$ cat config.mk
export PLATFORM = ihp-sg13g2
export DESIGN_NAME = uart_rx_fifo
export DESIGN_NICKNAME = d
export VERILOG_FILES = /design/src/rtl/uart_pkg.sv /design/src/rtl/uart_fifo.sv /design/src/rtl/uart_rx_fifo.sv
export SDC_FILE = /design/constraint.sdc
export NUM_CORES = 1
export LEC_CHECK = 0
export BUFFER_PORTS_ARGS = -buffer_cell sg13g2_buf_2
export CORE_MARGIN = 17
export CORE_UTILIZATION = 40
export CTS_CLUSTER_SIZE = 4
export DETAILED_ROUTE_END_ITERATION = 7
export SETUP_SLACK_MARGIN = 0.1
export SLEW_MARGIN = 20
export SYNTH_ARGS = -nofsm -noshare
export SYNTH_HDL_FRONTEND = slang
export SYNTH_SLANG_ARGS = --single-unit
$ cat constraint.sdc
create_clock -name clk -period 3.7 [get_ports clk]
set_clock_uncertainty 0.2 [all_clocks]
set_input_delay 0.37 -clock clk [delete_from_list [all_inputs] [get_ports clk]]
set_output_delay 0.37 -clock clk [all_outputs]
set_load 0.05 [all_outputs]
$ cat src/rtl/uart_pkg.sv
// Shared types for the UART receive path: frame formats, receiver states and FIFO entries.
package uart_pkg;

    typedef enum logic [1:0] {PAR_NONE, PAR_EVEN, PAR_ODD} parity_t;

    typedef enum logic [2:0] {IDLE, START, DATA, PARITY, STOP, BREAK} rx_state_t;

    typedef struct packed {
        logic       perr;
        logic       ferr;
        logic [7:0] data;
    } rx_entry_t;

    // Unused data bits are held at zero, so reducing over all 8 bits is safe.
    function automatic logic parity_err(input logic [7:0] data, input logic sample,
                                        input parity_t mode);
        return (^data ^ sample) != (mode == PAR_ODD);
    endfunction

endpackage

$ cat src/rtl/uart_fifo.sv
// Synchronous first-word-fall-through FIFO with occupancy count; shared by the RX and TX paths.
module uart_fifo #(
    parameter int WIDTH = 10,
    parameter int DEPTH = 16
) (
    input  logic                       clk,
    input  logic                       rst,
    input  logic                       push,
    input  logic [WIDTH-1:0]           wr_data,
    input  logic                       pop,
    output logic [WIDTH-1:0]           rd_data,
    output logic                       full,
    output logic                       empty,
    output logic [$clog2(DEPTH+1)-1:0] count
);
    localparam int AW = $clog2(DEPTH);
    localparam int CW = $clog2(DEPTH + 1);

    logic [WIDTH-1:0] mem [DEPTH];
    logic [AW-1:0]    wr_ptr_reg, rd_ptr_reg;
    logic [CW-1:0]    count_reg;
    logic             do_push, do_pop;

    assign empty   = (count_reg == '0);
    assign full    = (count_reg == CW'(DEPTH));
    assign do_pop  = pop & ~empty;
    // A simultaneous pop frees a slot, so a full FIFO can still accept the push.
    assign do_push = push & (~full | do_pop);
    assign count   = count_reg;
    assign rd_data = empty ? '0 : mem[rd_ptr_reg];

    always_ff @(posedge clk) begin
        if (do_push)
            mem[wr_ptr_reg] <= wr_data;
    end

    always_ff @(posedge clk or posedge rst) begin
        if (rst) begin
            wr_ptr_reg <= '0;
            rd_ptr_reg <= '0;
            count_reg  <= '0;
        end else begin
            if (do_push)
                wr_ptr_reg <= wr_ptr_reg + 1'b1;
            if (do_pop)
                rd_ptr_reg <= rd_ptr_reg + 1'b1;
            case ({do_push, do_pop})
                2'b10:   count_reg <= count_reg + 1'b1;
                2'b01:   count_reg <= count_reg - 1'b1;
                default: count_reg <= count_reg;
            endcase
        end
    end

endmodule

$ cat src/rtl/uart_rx_fifo.sv
// Parametrised UART receiver: 2-flop synchroniser, mid-bit sampling FSM, per-byte error flags
// and a FWFT receive FIFO drained through valid/ready.
module uart_rx_fifo import uart_pkg::*; #(
    parameter int BIT_PERIOD = 4,
    parameter int DATA_BITS  = 8,
    parameter int PARITY     = 0,
    parameter int STOP_BITS  = 1,
    parameter int FIFO_DEPTH = 16
) (
    input  logic                            clk,
    input  logic                            rst,
    input  logic                            in,
    output logic [7:0]                      out,
    output logic                            out_perr,
    output logic                            out_ferr,
    output logic                            valid,
    input  logic                            ready,
    output logic [$clog2(FIFO_DEPTH+1)-1:0] count,
    output logic                            overrun,
    input  logic                            clr_overrun
);
    localparam int            HALF     = BIT_PERIOD / 2;
    localparam int            TW       = $clog2(BIT_PERIOD) + 1;
    localparam logic [TW-1:0] T_HALF   = TW'(HALF - 1);
    localparam logic [TW-1:0] T_BIT    = TW'(BIT_PERIOD - 1);
    localparam logic [2:0]    B_LAST   = 3'(DATA_BITS - 1);
    localparam logic          S_LAST   = 1'(STOP_BITS - 1);
    localparam parity_t       PAR_MODE = parity_t'(PARITY);

    logic          sync1_reg, rx_s_reg;
    rx_state_t     state_reg;
    logic [TW-1:0] timer_reg;
    logic [2:0]    bit_reg;
    logic          stop_reg;
    logic [7:0]    data_reg;
    logic          perr_reg, ferr_reg;
    logic          overrun_reg;

    logic          tick, push, full, empty, drop;
    rx_entry_t     push_entry, head;

    assign tick = (state_reg == START) ? (timer_reg == T_HALF) : (timer_reg == T_BIT);
    // The entry is pushed in the cycle of the last stop sample, so that sample is folded in here.
    assign push = (state_reg == STOP) && tick && (stop_reg == S_LAST);
    assign push_entry = '{perr: perr_reg, ferr: ferr_reg | ~rx_s_reg, data: data_reg};
    assign drop = push & full & ~(ready & ~empty);

    always_ff @(posedge clk or posedge rst) begin
        if (rst) begin
            sync1_reg <= 1'b1;
            rx_s_reg  <= 1'b1;
            state_reg <= IDLE;
            timer_reg <= '0;
            bit_reg   <= '0;
            stop_reg  <= 1'b0;
            data_reg  <= '0;
            perr_reg  <= 1'b0;
            ferr_reg  <= 1'b0;
        end else begin
            sync1_reg <= in;
            rx_s_reg  <= sync1_reg;
            if (state_reg != IDLE && state_reg != BREAK)
                timer_reg <= tick ? '0 : timer_reg + 1'b1;
            case (state_reg)
                IDLE: begin
                    timer_reg <= '0;
                    if (!rx_s_reg)
                        state_reg <= START;
                end
                START: if (tick) begin
                    if (rx_s_reg) begin
                        state_reg <= IDLE;
                    end else begin
                        state_reg <= DATA;
                        bit_reg   <= '0;
                        data_reg  <= '0;
                        perr_reg  <= 1'b0;
                        ferr_reg  <= 1'b0;
                    end
                end
                DATA: if (tick) begin
                    data_reg[bit_reg] <= rx_s_reg;
                    if (bit_reg == B_LAST) begin
                        state_reg <= (PARITY != 0) ? uart_pkg::PARITY : STOP;
                        stop_reg  <= 1'b0;
                    end else begin
                        bit_reg <= bit_reg + 1'b1;
                    end
                end
                uart_pkg::PARITY: if (tick) begin
                    perr_reg  <= parity_err(data_reg, rx_s_reg, PAR_MODE);
                    state_reg <= STOP;
                    stop_reg  <= 1'b0;
                end
                STOP: if (tick) begin
                    if (!rx_s_reg)
                        ferr_reg <= 1'b1;
                    if (stop_reg == S_LAST)
                        state_reg <= (ferr_reg | ~rx_s_reg) ? BREAK : IDLE;
                    else
                        stop_reg <= 1'b1;
                end
                BREAK: if (rx_s_reg)
                    state_reg <= IDLE;
                default: state_reg <= IDLE;
            endcase
        end
    end

    always_ff @(posedge clk or posedge rst) begin
        if (rst)
            overrun_reg <= 1'b0;
        else if (drop)
            overrun_reg <= 1'b1;
        else if (clr_overrun)
            overrun_reg <= 1'b0;
    end

    uart_fifo #(
        .WIDTH($bits(rx_entry_t)),
        .DEPTH(FIFO_DEPTH)
    ) u_fifo (
        .clk     (clk),
        .rst     (rst),
        .push    (push),
        .wr_data (push_entry),
        .pop     (ready),
        .rd_data (head),
        .full    (full),
        .empty   (empty),
        .count   (count)
    );

    assign out      = head.data;
    assign out_perr = head.perr;
    assign out_ferr = head.ferr;
    assign valid    = ~empty;
    assign overrun  = overrun_reg;

endmodule

$ cat ihp-sg13g2_excerpts/config.mk
# Excerpt of ihp-sg13g2/config.mk
# A value set with ?= is a default, which the design's own settings replace.
export DONT_USE_CELLS += \
sg13g2_lgcp_1 \
sg13g2_sighold \
sg13g2_slgcp_1 \
sg13g2_dfrbp_2
export IO_PLACER_V ?= Metal2
export IO_PLACER_H ?= Metal3
export MIN_ROUTING_LAYER    ?= Metal2
export MAX_ROUTING_LAYER    ?= Metal5
$ cat ihp-sg13g2_excerpts/tech.lef
# Excerpt of ihp-sg13g2/lef/sg13g2_tech.lef
LAYER Metal1
  TYPE ROUTING ;
  DIRECTION HORIZONTAL ;
  PITCH 0.42 ;
  WIDTH 0.16 ;
END Metal1
LAYER Metal2
  TYPE ROUTING ;
  DIRECTION VERTICAL ;
  PITCH 0.48 ;
  WIDTH 0.20 ;
END Metal2
LAYER Metal3
  TYPE ROUTING ;
  DIRECTION HORIZONTAL ;
  PITCH 0.42 ;
  WIDTH 0.20 ;
END Metal3
LAYER Metal4
  TYPE ROUTING ;
  DIRECTION VERTICAL ;
  PITCH 0.48 ;
  WIDTH 0.20 ;
END Metal4
LAYER Metal5
  TYPE ROUTING ;
  DIRECTION HORIZONTAL ;
  PITCH 0.42 ;
  WIDTH 0.20 ;
END Metal5
# Excerpt of ihp-sg13g2/lef/sg13g2_stdcell.lef
SITE CoreSite
  CLASS CORE ;
  SIZE 0.48 BY 3.78 ;
END CoreSite
$ cat ihp-sg13g2_excerpts/setRC.tcl
# Excerpt of ihp-sg13g2/setRC.tcl
# kohm/um and pF/um, for estimates until the routed wires are extracted.
set_layer_rc -layer Metal2 -resistance 2.53519E-03 -capacitance 1.69121E-04
set_layer_rc -layer Metal3 -resistance 1.54329E-03 -capacitance 1.82832E-04
set_layer_rc -layer Metal4 -resistance 6.31424E-04 -capacitance 1.66454E-04
set_layer_rc -layer Metal5 -resistance 6.84051E-04 -capacitance 8.57431E-05
set_wire_rc -signal -resistance 2.07259E-03 -capacitance 1.73072E-04
set_wire_rc -clock -resistance 2.48603E-03 -capacitance 1.44812E-04
$ cat ihp-sg13g2_excerpts/cells.lib
/* An excerpt, not the whole library; the values are those that the flow read. Cells: for some kinds
   of gate, the type with the most total area after synthesis of the first run. It also covers part
   of the worst setup path after layout of the first run. Delay tables are given for some arcs of
   that path, cut to the rows and columns near its slews and loads. Of an arc's conditions, only
   those that set its delay on the path are kept. Everything else is left out. */
/* ihp-sg13g2/lib/sg13g2_stdcell_typ_1p20V_25C.lib */
library (sg13g2_stdcell_typ_1p20V_25C) {
  delay_model : table_lookup;
  capacitive_load_unit (1,pf);
  leakage_power_unit : "1pW";
  time_unit : "1ns";
  voltage_unit : "1V";
  input_threshold_pct_fall : 50;
  input_threshold_pct_rise : 50;
  nom_temperature : 25;
  nom_voltage : 1.2;
  output_threshold_pct_fall : 50;
  output_threshold_pct_rise : 50;
  slew_lower_threshold_pct_fall : 20;
  slew_lower_threshold_pct_rise : 20;
  slew_upper_threshold_pct_fall : 80;
  slew_upper_threshold_pct_rise : 80;
  operating_conditions (sg13g2_stdcell_typ_1p20V_25C) {
    process : 1;
    temperature : 25;
    voltage : 1.2;
  }
  lu_table_template (TIMING_DELAY_7x7ds1) {
    variable_1 : input_net_transition;
    variable_2 : total_output_net_capacitance;
  }
  cell (sg13g2_a21oi_1) {
    area : 9.072;
    pin (Y) {
      direction : "output";
      function : "!((A1*A2)+B1)";
      timing () {
        related_pin : "A2";
        timing_sense : negative_unate;
        timing_type : combinational;
        cell_fall (TIMING_DELAY_7x7ds1) {
          index_1 ("0.0966, 0.174, 0.3294");
          index_2 ("0.001, 0.0234, 0.039");
          values ( \
            "0.0725252, 0.175583, 0.240124", \
            "0.0914559, 0.207923, 0.275062", \
            "0.117786, 0.261257, 0.336195" \
          );
        }
      }
    }
    pin (A1) {
      direction : "input";
      capacitance : 0.00301392;
    }
    pin (A2) {
      direction : "input";
      capacitance : 0.00304949;
    }
    pin (B1) {
      direction : "input";
      capacitance : 0.00287829;
    }
  }
  cell (sg13g2_a22oi_1) {
    area : 10.8486;
    pin (Y) {
      direction : "output";
      function : "!((A1*A2)+(B1*B2))";
      timing () {
        related_pin : "A2";
        timing_sense : negative_unate;
        timing_type : combinational;
        when : "(A1 * B1)";
        cell_rise (TIMING_DELAY_7x7ds1) {
          index_1 ("0.0186, 0.0966");
          index_2 ("0.001, 0.0234");
          values ( \
            "0.0613914, 0.19217", \
            "0.0914372, 0.225951" \
          );
        }
      }
    }
    pin (A1) {
      direction : "input";
      capacitance : 0.00310361;
    }
    pin (A2) {
      direction : "input";
      capacitance : 0.00309569;
    }
    pin (B1) {
      direction : "input";
      capacitance : 0.00303787;
    }
    pin (B2) {
      direction : "input";
      capacitance : 0.00301539;
    }
  }
  cell (sg13g2_buf_1) {
    area : 7.2576;
    pin (X) {
      direction : "output";
      function : "A";
      timing () {
        related_pin : "A";
        timing_sense : positive_unate;
        timing_type : combinational;
        cell_rise (TIMING_DELAY_7x7ds1) {
          index_1 ("0.0966, 0.174, 0.3294");
          index_2 ("0.0648, 0.108");
          values ( \
            "0.26469, 0.385024", \
            "0.286279, 0.406452", \
            "0.317797, 0.437829" \
          );
        }
      }
    }
    pin (A) {
      direction : "input";
      capacitance : 0.00226339;
    }
  }
  cell (sg13g2_buf_2) {
    area : 9.072;
    pin (X) {
      direction : "output";
      function : "A";
      timing () {
        related_pin : "A";
        timing_sense : positive_unate;
        timing_type : combinational;
        cell_fall (TIMING_DELAY_7x7ds1) {
          index_1 ("0.0186, 0.0966");
          index_2 ("0.0468, 0.078, 0.1296");
          values ( \
            "0.122568, 0.157706, 0.215185", \
            "0.160149, 0.195372, 0.252816" \
          );
        }
      }
    }
    pin (A) {
      direction : "input";
      capacitance : 0.00261926;
    }
  }
  cell (sg13g2_dfrbpq_1) {
    area : 48.9888;
    cell_leakage_power : 510.516;
    pin (Q) {
      direction : "output";
      function : "IQ";
      timing () {
        related_pin : "CLK";
        timing_sense : non_unate;
        timing_type : rising_edge;
        cell_rise (TIMING_DELAY_7x7ds1) {
          index_1 ("0.0186, 0.0966");
          index_2 ("0.039, 0.0648, 0.108");
          values ( \
            "0.264872, 0.336742, 0.456284", \
            "0.303134, 0.374646, 0.494267" \
          );
        }
      }
    }
    pin (CLK) {
      direction : "input";
      capacitance : 0.00276968;
    }
    pin (D) {
      direction : "input";
      capacitance : 0.00141962;
    }
    pin (RESET_B) {
      direction : "input";
      capacitance : 0.00508666;
    }
    ff (IQ,IQN) {
      clear : "RESET_B'";
      clocked_on : "CLK";
      next_state : "D";
    }
  }
  cell (sg13g2_mux4_1) {
    area : 38.1024;
    cell_leakage_power : 464.975;
    pin (X) {
      direction : "output";
      function : "(A0*(!S0*!S1))+(A1*(S0*!S1))+(A2*(!S0*S1))+(A3*(S0*S1))";
      timing () {
        related_pin : "S1";
        timing_sense : negative_unate;
        timing_type : combinational;
        when : "(A1 * !A3 * S0)";
        cell_fall (TIMING_DELAY_7x7ds1) {
          index_1 ("0.174, 0.3294, 0.6408");
          index_2 ("0.001, 0.0234");
          values ( \
            "0.163688, 0.241839", \
            "0.193455, 0.271671", \
            "0.236047, 0.31412" \
          );
        }
      }
    }
    pin (A0) {
      direction : "input";
      capacitance : 0.0027824;
    }
    pin (A1) {
      direction : "input";
      capacitance : 0.00275974;
    }
    pin (A2) {
      direction : "input";
      capacitance : 0.00278105;
    }
    pin (A3) {
      direction : "input";
      capacitance : 0.00284281;
    }
    pin (S0) {
      direction : "input";
      capacitance : 0.00824878;
    }
    pin (S1) {
      direction : "input";
      capacitance : 0.00501805;
    }
  }
  cell (sg13g2_nand2_1) {
    area : 7.2576;
    cell_leakage_power : 81.2456;
    pin (Y) {
      direction : "output";
      function : "!(A*B)";
    }
    pin (A) {
      direction : "input";
      capacitance : 0.00288593;
    }
    pin (B) {
      direction : "input";
      capacitance : 0.00297812;
    }
  }
  cell (sg13g2_o21ai_1) {
    area : 9.072;
    cell_leakage_power : 126.64;
    pin (Y) {
      direction : "output";
      function : "!((A1+A2)*B1)";
    }
    pin (A1) {
      direction : "input";
      capacitance : 0.00337155;
    }
    pin (A2) {
      direction : "input";
      capacitance : 0.0033406;
    }
    pin (B1) {
      direction : "input";
      capacitance : 0.00320963;
    }
  }
}
# Yosys cells after proc, flatten, opt, wreduce, memory -nomap -nowiden
# Memory sizes are Yosys's and may differ from the RTL's.
# Index checks and enable logic that the tools add are counted.
# classes
add_sub_neg	6
magnitude_cmp	2
n_eq_ne	23
mux	46
bitwise	12
n_reduce_logical	21
# ops
operator	count
$mux W3	16
$mux W8	3
$ne A2 B2 Y1 const B	11
$pmux W3 S6	1
$mux W1	16
$pmux W8 S2	1
$reduce_and A5 Y1	3
$reduce_bool A2 Y1	6
$mux W10	1
$pmux W5 S2	1
$eq A3 B2 Y1 const B	3
$eq A3 B3 Y1 const B	3
$add A4 B1 Y4 const B	2
$bwmux W8	1
$reduce_and A4 Y1	2
$reduce_and A8 Y1	1
$reduce_xor A8 Y1	1
$add A3 B1 Y3 const B	2
$eq A3 B1 Y1 const B	2
$pmux W3 S2	1
$reduce_bool A3 Y1	2
$add A5 B1 Y5 const B	1
$eq A5 B5 Y1 const B	1
$logic_not A5 Y1	1
16 further kinds	28
# totals
regBits	36
ramBits	160
in_bits	5
wordCells	124
mem_count	1
# memory_table
name	depth	width	rd	rd_ports_with_merged_regs	write_ports	line	source
u_fifo.mem	16	10	1	0	1	uart_fifo.sv:19	logic [WIDTH-1:0] mem [DEPTH];

# Depth between registers and ports, before layout
# Gate-level depths: netlist of the first run.
# depth
depth_word	7
ltp_mapped	10
mapped_depth_nobuf	5

# By module
# From an unflattened synthesis of the first run, not the netlist that was laid out.
# unflattened
cells_unflattened	720
area_unflattened_um2	17528.7
# modules_own_cells
mod	instances	cells_each	area_per_inst_um2	seq_area_each_um2
uart_fifo	1	568	15115.7	8475.1
uart_rx_fifo	1	152	2413.0	1077.8

# Worst setup path after synthesis of the first run
# OpenSTA, ideal clock, no wires.
# synth_timing
path_type	reg-to-output
from	register u_fifo.rd_ptr_reg[0]
to	output port out[3]
arrival_time_ns	1.157
required_ns	3.130
slack_ns	1.973
stages_incl_launch_ff	6
n_path_buf	2
path_cell_list	dfrbpq_1 buf_2 buf_2 mux4_1 a22oi_1 a21oi_1
# synth_between
elab_chain_cells	2
# synth_rtl
element	line	source
from (decl)	uart_fifo.sv:20	logic [AW-1:0] wr_ptr_reg, rd_ptr_reg;
from (signal assigned)	uart_fifo.sv:46	rd_ptr_reg <= rd_ptr_reg + 1'b1;
$mem_v2 Z16 W10	--	
$mux W10	uart_fifo.sv:30	assign rd_data = empty ? '0 : mem[rd_ptr_reg];
to (decl)	uart_rx_fifo.sv:13	output logic [7:0] out,
# Every way passes these cells.

# Final worst setup path of the first run
# layout_timing
from	register u_fifo.rd_ptr_reg[2]
to	output port out[3]
# Same word-level chain as after synthesis.

# Use of the excerpt's cells after synthesis of the first run
# synth_cells_by_type
cell_type	count	area_um2
dfrbpq_1	195	9552.8
mux4_1	40	1524.1
o21ai_1	121	1097.7
nand2_1	123	892.7
buf_1	40	290.3
a21oi_1	29	263.1
a22oi_1	24	260.4
buf_2	13	117.9
other types (27)	236	3137.1
total	821	17136.1

# Cell delays on the worst setup path of the routed design of the first run
# With extracted wires. A load is pins plus wire; the timer also models wire resistance, so a delay can differ from the table's value at that load.
# layout_launch
path_type	reg-to-output
launch_clock_arrival_ns	0.3724
# layout_path_arcs
cell_type	pins	edges	input_wire_delay_ns	input_transition_ns	fanout	output_load_pF	cell_delay_ns
dfrbpq_1	CLK -> Q	rise -> rise	0.0000	0.0295	8	0.0575	0.3209
buf_1	A -> X	rise -> rise	0.0006	0.2372	8	0.0746	0.3242
buf_1	A -> X	rise -> rise	0.0033	0.3074	8	0.0659	0.3154
mux4_1	S1 -> X	rise -> fall	0.0020	0.2725	1	0.0069	0.2030
a22oi_1	A2 -> Y	fall -> rise	0.0001	0.0579	1	0.0087	0.1221
a21oi_1	A2 -> Y	rise -> fall	0.0002	0.1171	1	0.0066	0.1041
buf_2	A -> X	fall -> fall	0.0001	0.0672	1	0.0520	0.1514
# layout_capture
arrival_time_ns	1.9204
required_ns	3.1300
slack_ns	1.2096

==> results.json, run 1 <==
{
  "p_leak_uw": 1.52,
  "reg2reg_slack_ns": 1.55,
  "die_h_um": 241,
  "failed_checks": "fanout limit",
  "whs_ns": 0.0548,
  "power_density_mw_per_mm2": 315,
  "antenna_found_initial": 0,
  "h-tree-depth": 5,
  "place_congestion": 0.442,
  "required_ns": 3.13,
  "combinationalPowerShare_pct": 18.4,
  "ys_types": 35,
  "worstReg2RegStart": "timer_reg[0]",
  "layout_min_cycle_time_ns": 2.49,
  "cap_violations": 0,
  "setup_viol": 0,
  "p_sw_uw": 1250,
  "drive_gt1_share_pct": 7.26,
  "synthesis.area_mm2": 0.0171,
  "cts-hold-fix-buffers": 4,
  "clkTransAtPathRegs_ns": 0.03,
  "clock.fmax_mhz": 402,
  "p_sw_share_pct": 20.2,
  "slew_headroom_pct": 75.7,
  "place_area_mm2": 0.0180,
  "cp-start-kind": "register",
  "yosysTopAreaCell": "dfrbpq_1",
  "clkSinkCount": 195,
  "post-dp-hpwl_mm": 21.0,
  "yosys_warnings": 1,
  "drv_slew": 0,
  "wire_per_inst_um": 26.6,
  "drt_first_pass_iters": 4,
  "vias_per_cell": 6.14,
  "peakVddDrop_uv": 3900,
  "insertion_delay_ns": 0.37,
  "avgSynthCellArea_um2": 20.9,
  "grt.busiest_layer": "Metal2",
  "metal3_usage_pct": 10.5,
  "groute.usage.overall_pct": 6.44,
  "hold_viol": 0,
  "synth-seq-cells": 195,
  "initial_core_util_pct": 40.7,
  "ys_seq_area_share_pct": 55.7,
  "reg2regPathDepth": 8,
  "synthFlopType": "dfrbpq_1",
  "hold_path_class": "input pin to async pin",
  "worstPathMaxFanout": 8,
  "grt_pass1_wl_mm": 43.5,
  "postSynthCellCount": 821,
  "port_buffers": 21,
  "grt_util_metal2_pct": 15.8,
  "root_buffer": "buf_8",
  "synth_common_cells": "dfrbpq_1 (195), nand2_1 (123), o21ai_1 (121)",
  "setup_tns_ns": 0,
  "rows": 54,
  "nWellTaps": 0,
  "path_class": "register to primary output",
  "design_area_mm2": 0.0196,
  "cts_tree": "built",
  "n_antenna_cell": 0,
  "clockBufferDepth": 3,
  "post-route-period-util_pct": 67.3,
  "wl_metal3_mm": 12.5,
  "crit_path_end_kind": "primary output",
  "largest_reg_flops": 160,
  "grt_max_degree": 17,
  "intPower_uw": 4920,
  "synth.most_common_cell": "dfrbpq_1",
  "wl_metal2_mm": 14.8,
  "post_cts_resized": 0,
  "fp.dieW_um": 241,
  "antenna_left": 0,
  "outcome": "finished with violations",
  "synth_top_area_share_pct": 55.7,
  "regToRegEndpoint": "u_fifo.mem[13][8]",
  "metal4_wirelength_um": 599,
  "drc": 0,
  "top_level_ports": 22,
  "area_delta_synth_final_pct": 14.5,
  "postCtsSetupBuffers": 0,
  "worstMarginPinSlew_ns": 0.610,
  "drv_fanout": 1,
  "grt.overflow.total": 0,
  "grt_pass1_vias": 6527,
  "synth_area_leaders": "dfrbpq_1 (56%), mux4_1 (8.9%), mux2_1 (6.5%)",
  "power_frac_seq_pct": 50.4,
  "dr.first_iter.drc_count": 354,
  "die_area_mm2": 0.0581,
  "metal4_usage_pct": 0,
  "nets": 1051,
  "routed_wl_mm": 27.8,
  "worstPathArrival_ns": 1.92,
  "rsz0062_at_grt": "no",
  "core_mm2": 0.0421,
  "cts_buffers": 49,
  "pwr-share-clk_pct": 31.2,
  "num_vias": 6424
}
-- worst max-delay path by stage --
stage / depth (start not counted) / end / from / slack (ns)
floorplan: 5 / out[3] / u_fifo.rd_ptr_reg[0] / 1.97
global placement: 6 / out[3] / u_fifo.rd_ptr_reg[2] / 1.58
detailed placement: 5 / out_ferr / u_fifo.rd_ptr_reg[0] / 1.57
CTS: 5 / out_ferr / u_fifo.rd_ptr_reg[0] / 1.17
global route: 6 / out[3] / u_fifo.rd_ptr_reg[2] / 1.07
finish: 6 / out[3] / u_fifo.rd_ptr_reg[2] / 1.21
-- power groups by stage --
stage	logic (µW)	clock network (µW)	registers, µW
global placement	1120	0	3140
floorplan	1020	0	3100
global route	1210	2040	3130
finish	1140	1930	3110
detailed placement	1130	0	3140
CTS	1140	1950	3110
-- metrics by stage --
step | setup slack, ns | cells | power, µW | utilization (%)
after global placement | 1.58 | 991 | 4260 | 42.8
after CTS | 1.17 | 1047 | 6200 | 46.6
after global routing | 1.07 | 1047 | 6380 | 46.6
after detailed placement | 1.57 | 991 | 4270 | 42.8
final | 1.21 | 1047 | 6170 | 46.6
after floorplan | 1.97 | 980 | 4120 | -
-- placed cells by master, fill, tap and decap left out, drive strengths merged, types with 16 or more instances in the layout --
master  synthesis  final
a21oi          29     29
a22oi          24     24
buf            85    145
dfrbpq        195    195
inv            19     22
mux2           61     61
mux4           40     40
nand2         124    124
nand4          20     20
nor2           16     16
o21ai         121    121
tiehi           1    160
xnor2          20     20
-- critical path, cell delays in order, from the launching register on --
cell and delay, ns:
dfrbpq_1 0.32, buf_1 0.32, buf_1 0.32, mux4_1 0.20, a22oi_1 0.12, a21oi_1 0.10
buf_2 0.15
-- kinds of logic after synthesis --
family / count (synthesis) / share of synthesized area, %
xor+xnor: 21 / 1.78
other cells: 1 / 0.0424
flops: 195 / 55.7
simple gates: 218 / 10.6
buf+inv: 104 / 6.43
mux: 101 / 15.4
compound gates: 181 / 10.0
-- per-layer routing --
| layer | vias up | part of all wire, % |
|---|---|---|
| Metal1 | 3375 | - |
| Metal2 | 2921 | 53 |
| Metal3 | 124 | 45 |
| Metal4 | 4 | 2.2 |
| Metal5 | - | 0.040 |
-- final cells by class --
type / count / area, µm²
fill: 2397 / 22500
inverter: 19 / 103
clock buffer: 49 / 1500
tie: 160 / 1160
timing repair buffer: 100 / 804
sequential: 195 / 9550
clock inverter: 3 / 16.3
multi-input combinational: 521 / 6480
(Power assumes the default switching activity.)
==> run 2: changes to the inputs <==
- clock period: 3.7 -> 2.2 ns (I/O delays scaled with it)
==> run 2 against run 1 <==
- the flow still finishes with violations (fanout limit)
- utilization rose by 0.70 points
- sequential power is 68% higher
- first-iteration DRC count down 16%
- via count up 0.76%
- clock power grew 67%
- sequential share of layout area decreased by 0.70 points
- critical path depth decreased by 1
- register-to-register slack got worse by 1.2 ns
- sequential cell count did not move
- die area is the same
- worst setup slack got worse by 0.99 ns
- wire length rose by 2.3%
- largest power group unchanged
==> results.json, run 2 (same netlist as run 1, synthesis figures left out) <==
{
  "drive_gt1_share_pct": 8.96,
  "seqCellArea_mm2": 0.00956,
  "wire_per_inst_um": 26.6,
  "multi_input_area_mm2": 0.00648,
  "worstMarginPinSlew_ns": 0.429,
  "die_h_um": 241,
  "grt_max_degree": 17,
  "area_delta_synth_final_pct": 16.2,
  "reg2regPathDepth": 7,
  "grt_pass1_vias": 6580,
  "worstPathArrival_ns": 1.56,
  "rsz0062_at_grt": "no",
  "largest_reg_flops": 160,
  "num_vias": 6473,
  "total_power_uw": 10500,
  "grt_pass1_wl_mm": 44.6,
  "final_cell_mix": "dfrbpq_1 (193), tiehi (160), nand2_1 (123)",
  "required_ns": 1.78,
  "metal4_usage_pct": 0,
  "top_level_ports": 22,
  "crit_chain": "nor2b_1 > buf_1 > a22oi_1 > a21oi_1 > buf_2",
  "clkTransAtPathRegs_ns": 0.03,
  "die_area_mm2": 0.0581,
  "worstReg2RegStart": "state_reg[0]",
  "dr.first_iter.drc_count": 298,
  "grt.busiest_layer": "Metal2",
  "regToRegEndpoint": "data_reg[1]",
  "dp_slack_ns": 0.349,
  "drc": 0,
  "setup_viol": 0,
  "fp.dieW_um": 241,
  "drt_first_pass_iters": 4,
  "nets": 1075,
  "failed_checks": "fanout limit",
  "path_class": "register to primary output",
  "vias_per_cell": 6.04,
  "groute.usage.overall_pct": 6.62,
  "post-route-period-util_pct": 90.1,
  "cap_violations": 0,
  "cts_tree": "built",
  "outcome": "finished with violations",
  "grt_util_metal2_pct": 16.6,
  "drv_slew": 0,
  "design_area_mm2": 0.0199,
  "clock.fmax_mhz": 504,
  "path_buf_inv": 2,
  "routed_wl_mm": 28.5,
  "wl_metal2_mm": 15.5,
  "wl_metal3_mm": 12.5,
  "port_buffers": 21,
  "crit_slowest_cell": "nor2b_1",
  "metal3_usage_pct": 10.5,
  "setup_tns_ns": 0,
  "worstPathMaxFanout": 7,
  "crit_path_end_kind": "primary output",
  "grt.overflow.total": 0,
  "initial_core_util_pct": 40.7,
  "antenna_found_initial": 0,
  "final_common_cell": "dfrbpq_1",
  "cp-start-kind": "register",
  "layout_min_cycle_time_ns": 1.98,
  "critical_path.top_delay_family": "buffers and inverters",
  "hold_path_class": "input pin to async pin",
  "fillers": 2362,
  "power_density_mw_per_mm2": 525,
  "n_antenna_cell": 0,
  "worst_slack_ns": 0.217,
  "peakVddDrop_uv": 6490,
  "slew_headroom_pct": 82.9,
  "post-dp-hpwl_mm": 21.7,
  "hold_viol": 0,
  "cts_buffers": 49,
  "h-tree-depth": 5,
  "clkSinkCount": 195,
  "p_leak_uw": 1.51,
  "rows": 54,
  "utilization_pct": 47.3,
  "root_buffer": "buf_8",
  "max_stage_delay_ns": 0.28,
  "antenna_left": 0,
  "clockBufferDepth": 3,
  "insertion_delay_ns": 0.37,
  "reg2reg_slack_ns": 0.36,
  "place_congestion": 0.440,
  "metal4_wirelength_um": 463,
  "drv_fanout": 1,
  "nWellTaps": 0,
  "core_mm2": 0.0421,
  "place_area_mm2": 0.0183
}
## run 2: cell count changes in the layout (fill, tap and decap cells not counted)
cell and delta:
buf_1 +8, buf_2 +8, buf_4 +4, buf_8 +4
dfrbpq_1 -2, dfrbpq_2 +2, nor2b_1 -2, nor2b_2 +2
## run 2: layout make-up
cell class              count  area share (%)
inverters                  19           0.519
clock inverters             3          0.0820
tie cells                 160            5.83
clock buffers              49            7.55
multi-input cells         521            32.6
flip-flops and latches    195            48.0
repair buffers            124            5.46
## run 2: per-stage QoR
step	hold slack, ns	std cells
finish	0.0311	1071
global route	0.0435	1071
CTS	0.0317	1066
detailed placement	-0.0158	1010
global placement	-0.0153	1010
floorplan	-0.0164	980
## run 2: repair_timing
item | in CTS | in global routing
hold buffers | 4 | 0
setup buffers | 0 | 5
hold endpoints to repair | 8 | 0
setup endpoints to repair | 10 | 8
resized for setup | 4 | 3
## run 2: how the worst max path moves through the flow
stage          depth (start not counted)            startpoint  endpoint  slack [ns]
4_1_cts                                5       u_fifo.count[0]    out[5]        0.07
3_5_place_dp                           5       u_fifo.count[0]    out[5]        0.35
6_report                               5  u_fifo.rd_ptr_reg[1]    out[5]        0.22
2_1_floorplan                          5  u_fifo.rd_ptr_reg[0]    out[3]        0.62
5_1_grt                                5  u_fifo.rd_ptr_reg[0]    out[1]        0.12
3_3_place_gp                           5       u_fifo.count[0]    out[5]        0.35
## run 2: power breakdown
part	total [µW]	internal, µW	switching, µW
Clock	3220	2160	1060
Combinational	2010	1130	879
Sequential	5230	5050	175
Total	10500	8350	2110
## run 2: metal layers
layer   share of wire [%]  vias to the layer above
Metal1                  -                     3436
Metal2                 54                     2958
Metal3                 44                       79
Metal4                1.6                        0
Metal5                  0                        -
==> run 3: changes to the inputs <==
- ABC_AREA: not set -> 1
==> run 3 against run 2 <==
- the run still ends with fanout limit unresolved
- fmax down 1.1%
- highest routed layer unchanged
- synthesized cell count up 32%
- worst hold slack better by 0.054 ns
- largest power group unchanged
- critical path type unchanged
==> results.json, run 3 <==
{
  "nWellTaps": 0,
  "setup_viol": 0,
  "port_buffers": 21,
  "insertion_delay_ns": 0.39,
  "design_area_mm2": 0.0206,
  "hold_end": "u_fifo.mem[0][0]",
  "max_stage_delay_ns": 0.23,
  "hold_depth": 2,
  "p_leak_uw": 1.47,
  "p_sw_uw": 3390,
  "regToRegEndpoint": "u_fifo.mem[8][2]",
  "power_density_mw_per_mm2": 577,
  "synthFlopType": "dfrbpq_1",
  "largest_reg_flops": 160,
  "fp.dieW_um": 241,
  "path_depth": 9,
  "routed_wl_mm": 33.1,
  "final_cell_mix": "nand2_1 (223), dfrbpq_1 (194), o21ai_1 (163)",
  "worst_path_most_repeated_cell": "buf_4",
  "worstPathArrival_ns": 1.58,
  "hold_path_startpoint": "u_fifo.mem[0][0]",
  "drive_gt1_share_pct": 10.4,
  "vias_per_cell": 5.65,
  "crit_chain": "nand2_1 > inv_4 > buf_4 > buf_4 > nand2_1 > nand3_1 > nand3_1 > a21oi_1 > buf_4",
  "rsz0062_at_grt": "yes",
  "initial_core_util_pct": 40.7,
  "ys_seq_area_share_pct": 55.6,
  "grt_pass1_wl_mm": 51.2,
  "wire_per_inst_um": 24.3,
  "post-dp-hpwl_mm": 24.9,
  "synth_top_area_share_pct": 55.6,
  "p_sw_share_pct": 28.6,
  "reg2reg_slack_ns": 0.29,
  "die_h_um": 241,
  "yosys_warnings": 1,
  "peakVddDrop_uv": 18900,
  "yosysTopAreaCell": "dfrbpq_1",
  "reg2regPathDepth": 11,
  "critical_path.top_delay_family": "buffers and inverters",
  "root_buffer": "buf_8",
  "final_common_cell": "nand2_1",
  "drv_slew": 0,
  "antenna_left": 0,
  "place_area_mm2": 0.0186,
  "layout_min_cycle_time_ns": 2.00,
  "synth_area_leaders": "dfrbpq_1 (56%), nand2_1 (9.5%), o21ai_1 (8.6%)",
  "groute.usage.overall_pct": 7.64,
  "failed_checks": "fanout limit",
  "die_area_mm2": 0.0582,
  "cp-start-kind": "register",
  "post-route-period-util_pct": 91.1,
  "grt_max_degree": 17,
  "worstMarginPinSlew_ns": 0.274,
  "hold_viol": 0,
  "pwr-share-clk_pct": 27.5,
  "rows": 54,
  "synth_common_cells": "nand2_1 (226), dfrbpq_1 (195), o21ai_1 (163)",
  "clkTransAtPathRegs_ns": 0.03,
  "cts_buffers": 49,
  "outcome": "finished with violations",
  "path_class": "register to primary output",
  "h-tree-depth": 5,
  "antenna_found_initial": 0,
  "dr.first_iter.drc_count": 310,
  "clockBufferDepth": 3,
  "slew_headroom_pct": 89.1,
  "required_ns": 1.78,
  "path_buf_inv": 4,
  "crit_slowest_cell": "dfrbpq_1",
  "cts_tree": "built",
  "postSynthCellCount": 1086,
  "grt_pass1_vias": 7882,
  "intPower_uw": 8470,
  "clock.fmax_mhz": 499,
  "ys_types": 26,
  "drv_fanout": 1,
  "fillers": 2414,
  "power_frac_seq_pct": 45.1,
  "avgSynthCellArea_um2": 15.8,
  "setup_tns_ns": 0,
  "worstSetupStartpoint": "u_fifo.rd_ptr_reg[0]",
  "place_congestion": 0.459,
  "clkSinkCount": 195,
  "dp_slack_ns": 0.291,
  "crit_path_end_kind": "primary output",
  "worstReg2RegStart": "state_reg[0]",
  "n_antenna_cell": 0,
  "cap_violations": 0,
  "area_delta_synth_final_pct": 19.7,
  "core_mm2": 0.0422,
  "num_vias": 7687,
  "top_level_ports": 22,
  "nets": 1364,
  "grt.overflow.total": 0,
  "hold_path_class": "register to register",
  "drc": 0,
  "synthesis.area_mm2": 0.0172,
  "synth-seq-cells": 195,
  "synth.most_common_cell": "nand2_1",
  "drt_first_pass_iters": 4,
  "combinationalPowerShare_pct": 27.4,
  "worst_slack_ns": 0.196,
  "worstPathMaxFanout": 8
}
-- run 3: layout make-up --
type / instances / area, µm² / share of cell area (%)
timing repair buffer: 142 / 1360 / 6.64
clock inverter: 3 / 16.3 / 0.0794
clock buffer: 49 / 1500 / 7.32
sequential: 195 / 9550 / 46.5
tie: 160 / 1160 / 5.65
multi-input combinational: 757 / 6640 / 32.3
inverter: 54 / 316 / 1.54
-- run 3: power groups by stage --
stage | logic, µW | registers [µW] | clock network, µW
after detailed placement | 2910 | 5390 | 0
after CTS | 3010 | 5350 | 3280
after global routing | 3580 | 5380 | 3450
after floorplan | 1960 | 5380 | 0
after global placement | 2900 | 5380 | 0
final | 3250 | 5350 | 3260
-- run 3: worst max-delay path by stage --
stage | end | slack (ns)
detailed placement | u_fifo.mem[4][4] | 0.29
global route | out[7] | 0.07
finish | out[1] | 0.20
floorplan | u_fifo.mem[6][8] | 0.58
global placement | out[6] | 0.32
CTS | out[1] | 0.10
-- run 3: cells by family after synthesis --
family / Yosys count / synth area share (%)
AOI/OAI and AO/OA: 247 / 13.3
xor gates and xnor gates: 17 / 1.44
buffers and inverters: 133 / 5.97
DFF: 195 / 55.6
other: 1 / 0.0422
and+or+nand+nor: 493 / 23.6
-- run 3: layer usage --
layer / track usage, % / wire length (µm)
Metal3: 12.8 / 15000
Metal4: 0.225 / 1110
Metal5: 0 / 0
Metal2: 18.0 / 17000
-- run 3: worst min-delay path: stages, from the launching register on --
cell	delay, ns
dfrbpq_1	0.17
nand2_1	0.04
o21ai_1	0.04
-- run 3: repair_timing --
| action | 4_1_cts | 5_1_grt |
|---|---|---|
| endpoints found under the hold margin | 8 | 0 |
| hold buffers | 6 | 0 |
| gates cloned | 0 | 0 |
| resized for setup | 24 | 44 |
| setup buffers | 0 | 7 |
| pin swaps | 0 | 8 |
| endpoints found under the setup margin | 10 | 25 |
-- run 3: stage by stage --
stage                     total power, µW  cells  util, %  hold WS [ns]
after global routing                12400   1360     48.7        0.0129
final                               11900   1360     48.7        0.0856
after floorplan                      7340   1245        -       -0.0164
after CTS                           11600   1353     48.0        0.0832
after detailed placement             8300   1295     44.0       -0.0158
after global placement               8280   1295     44.0       -0.0149
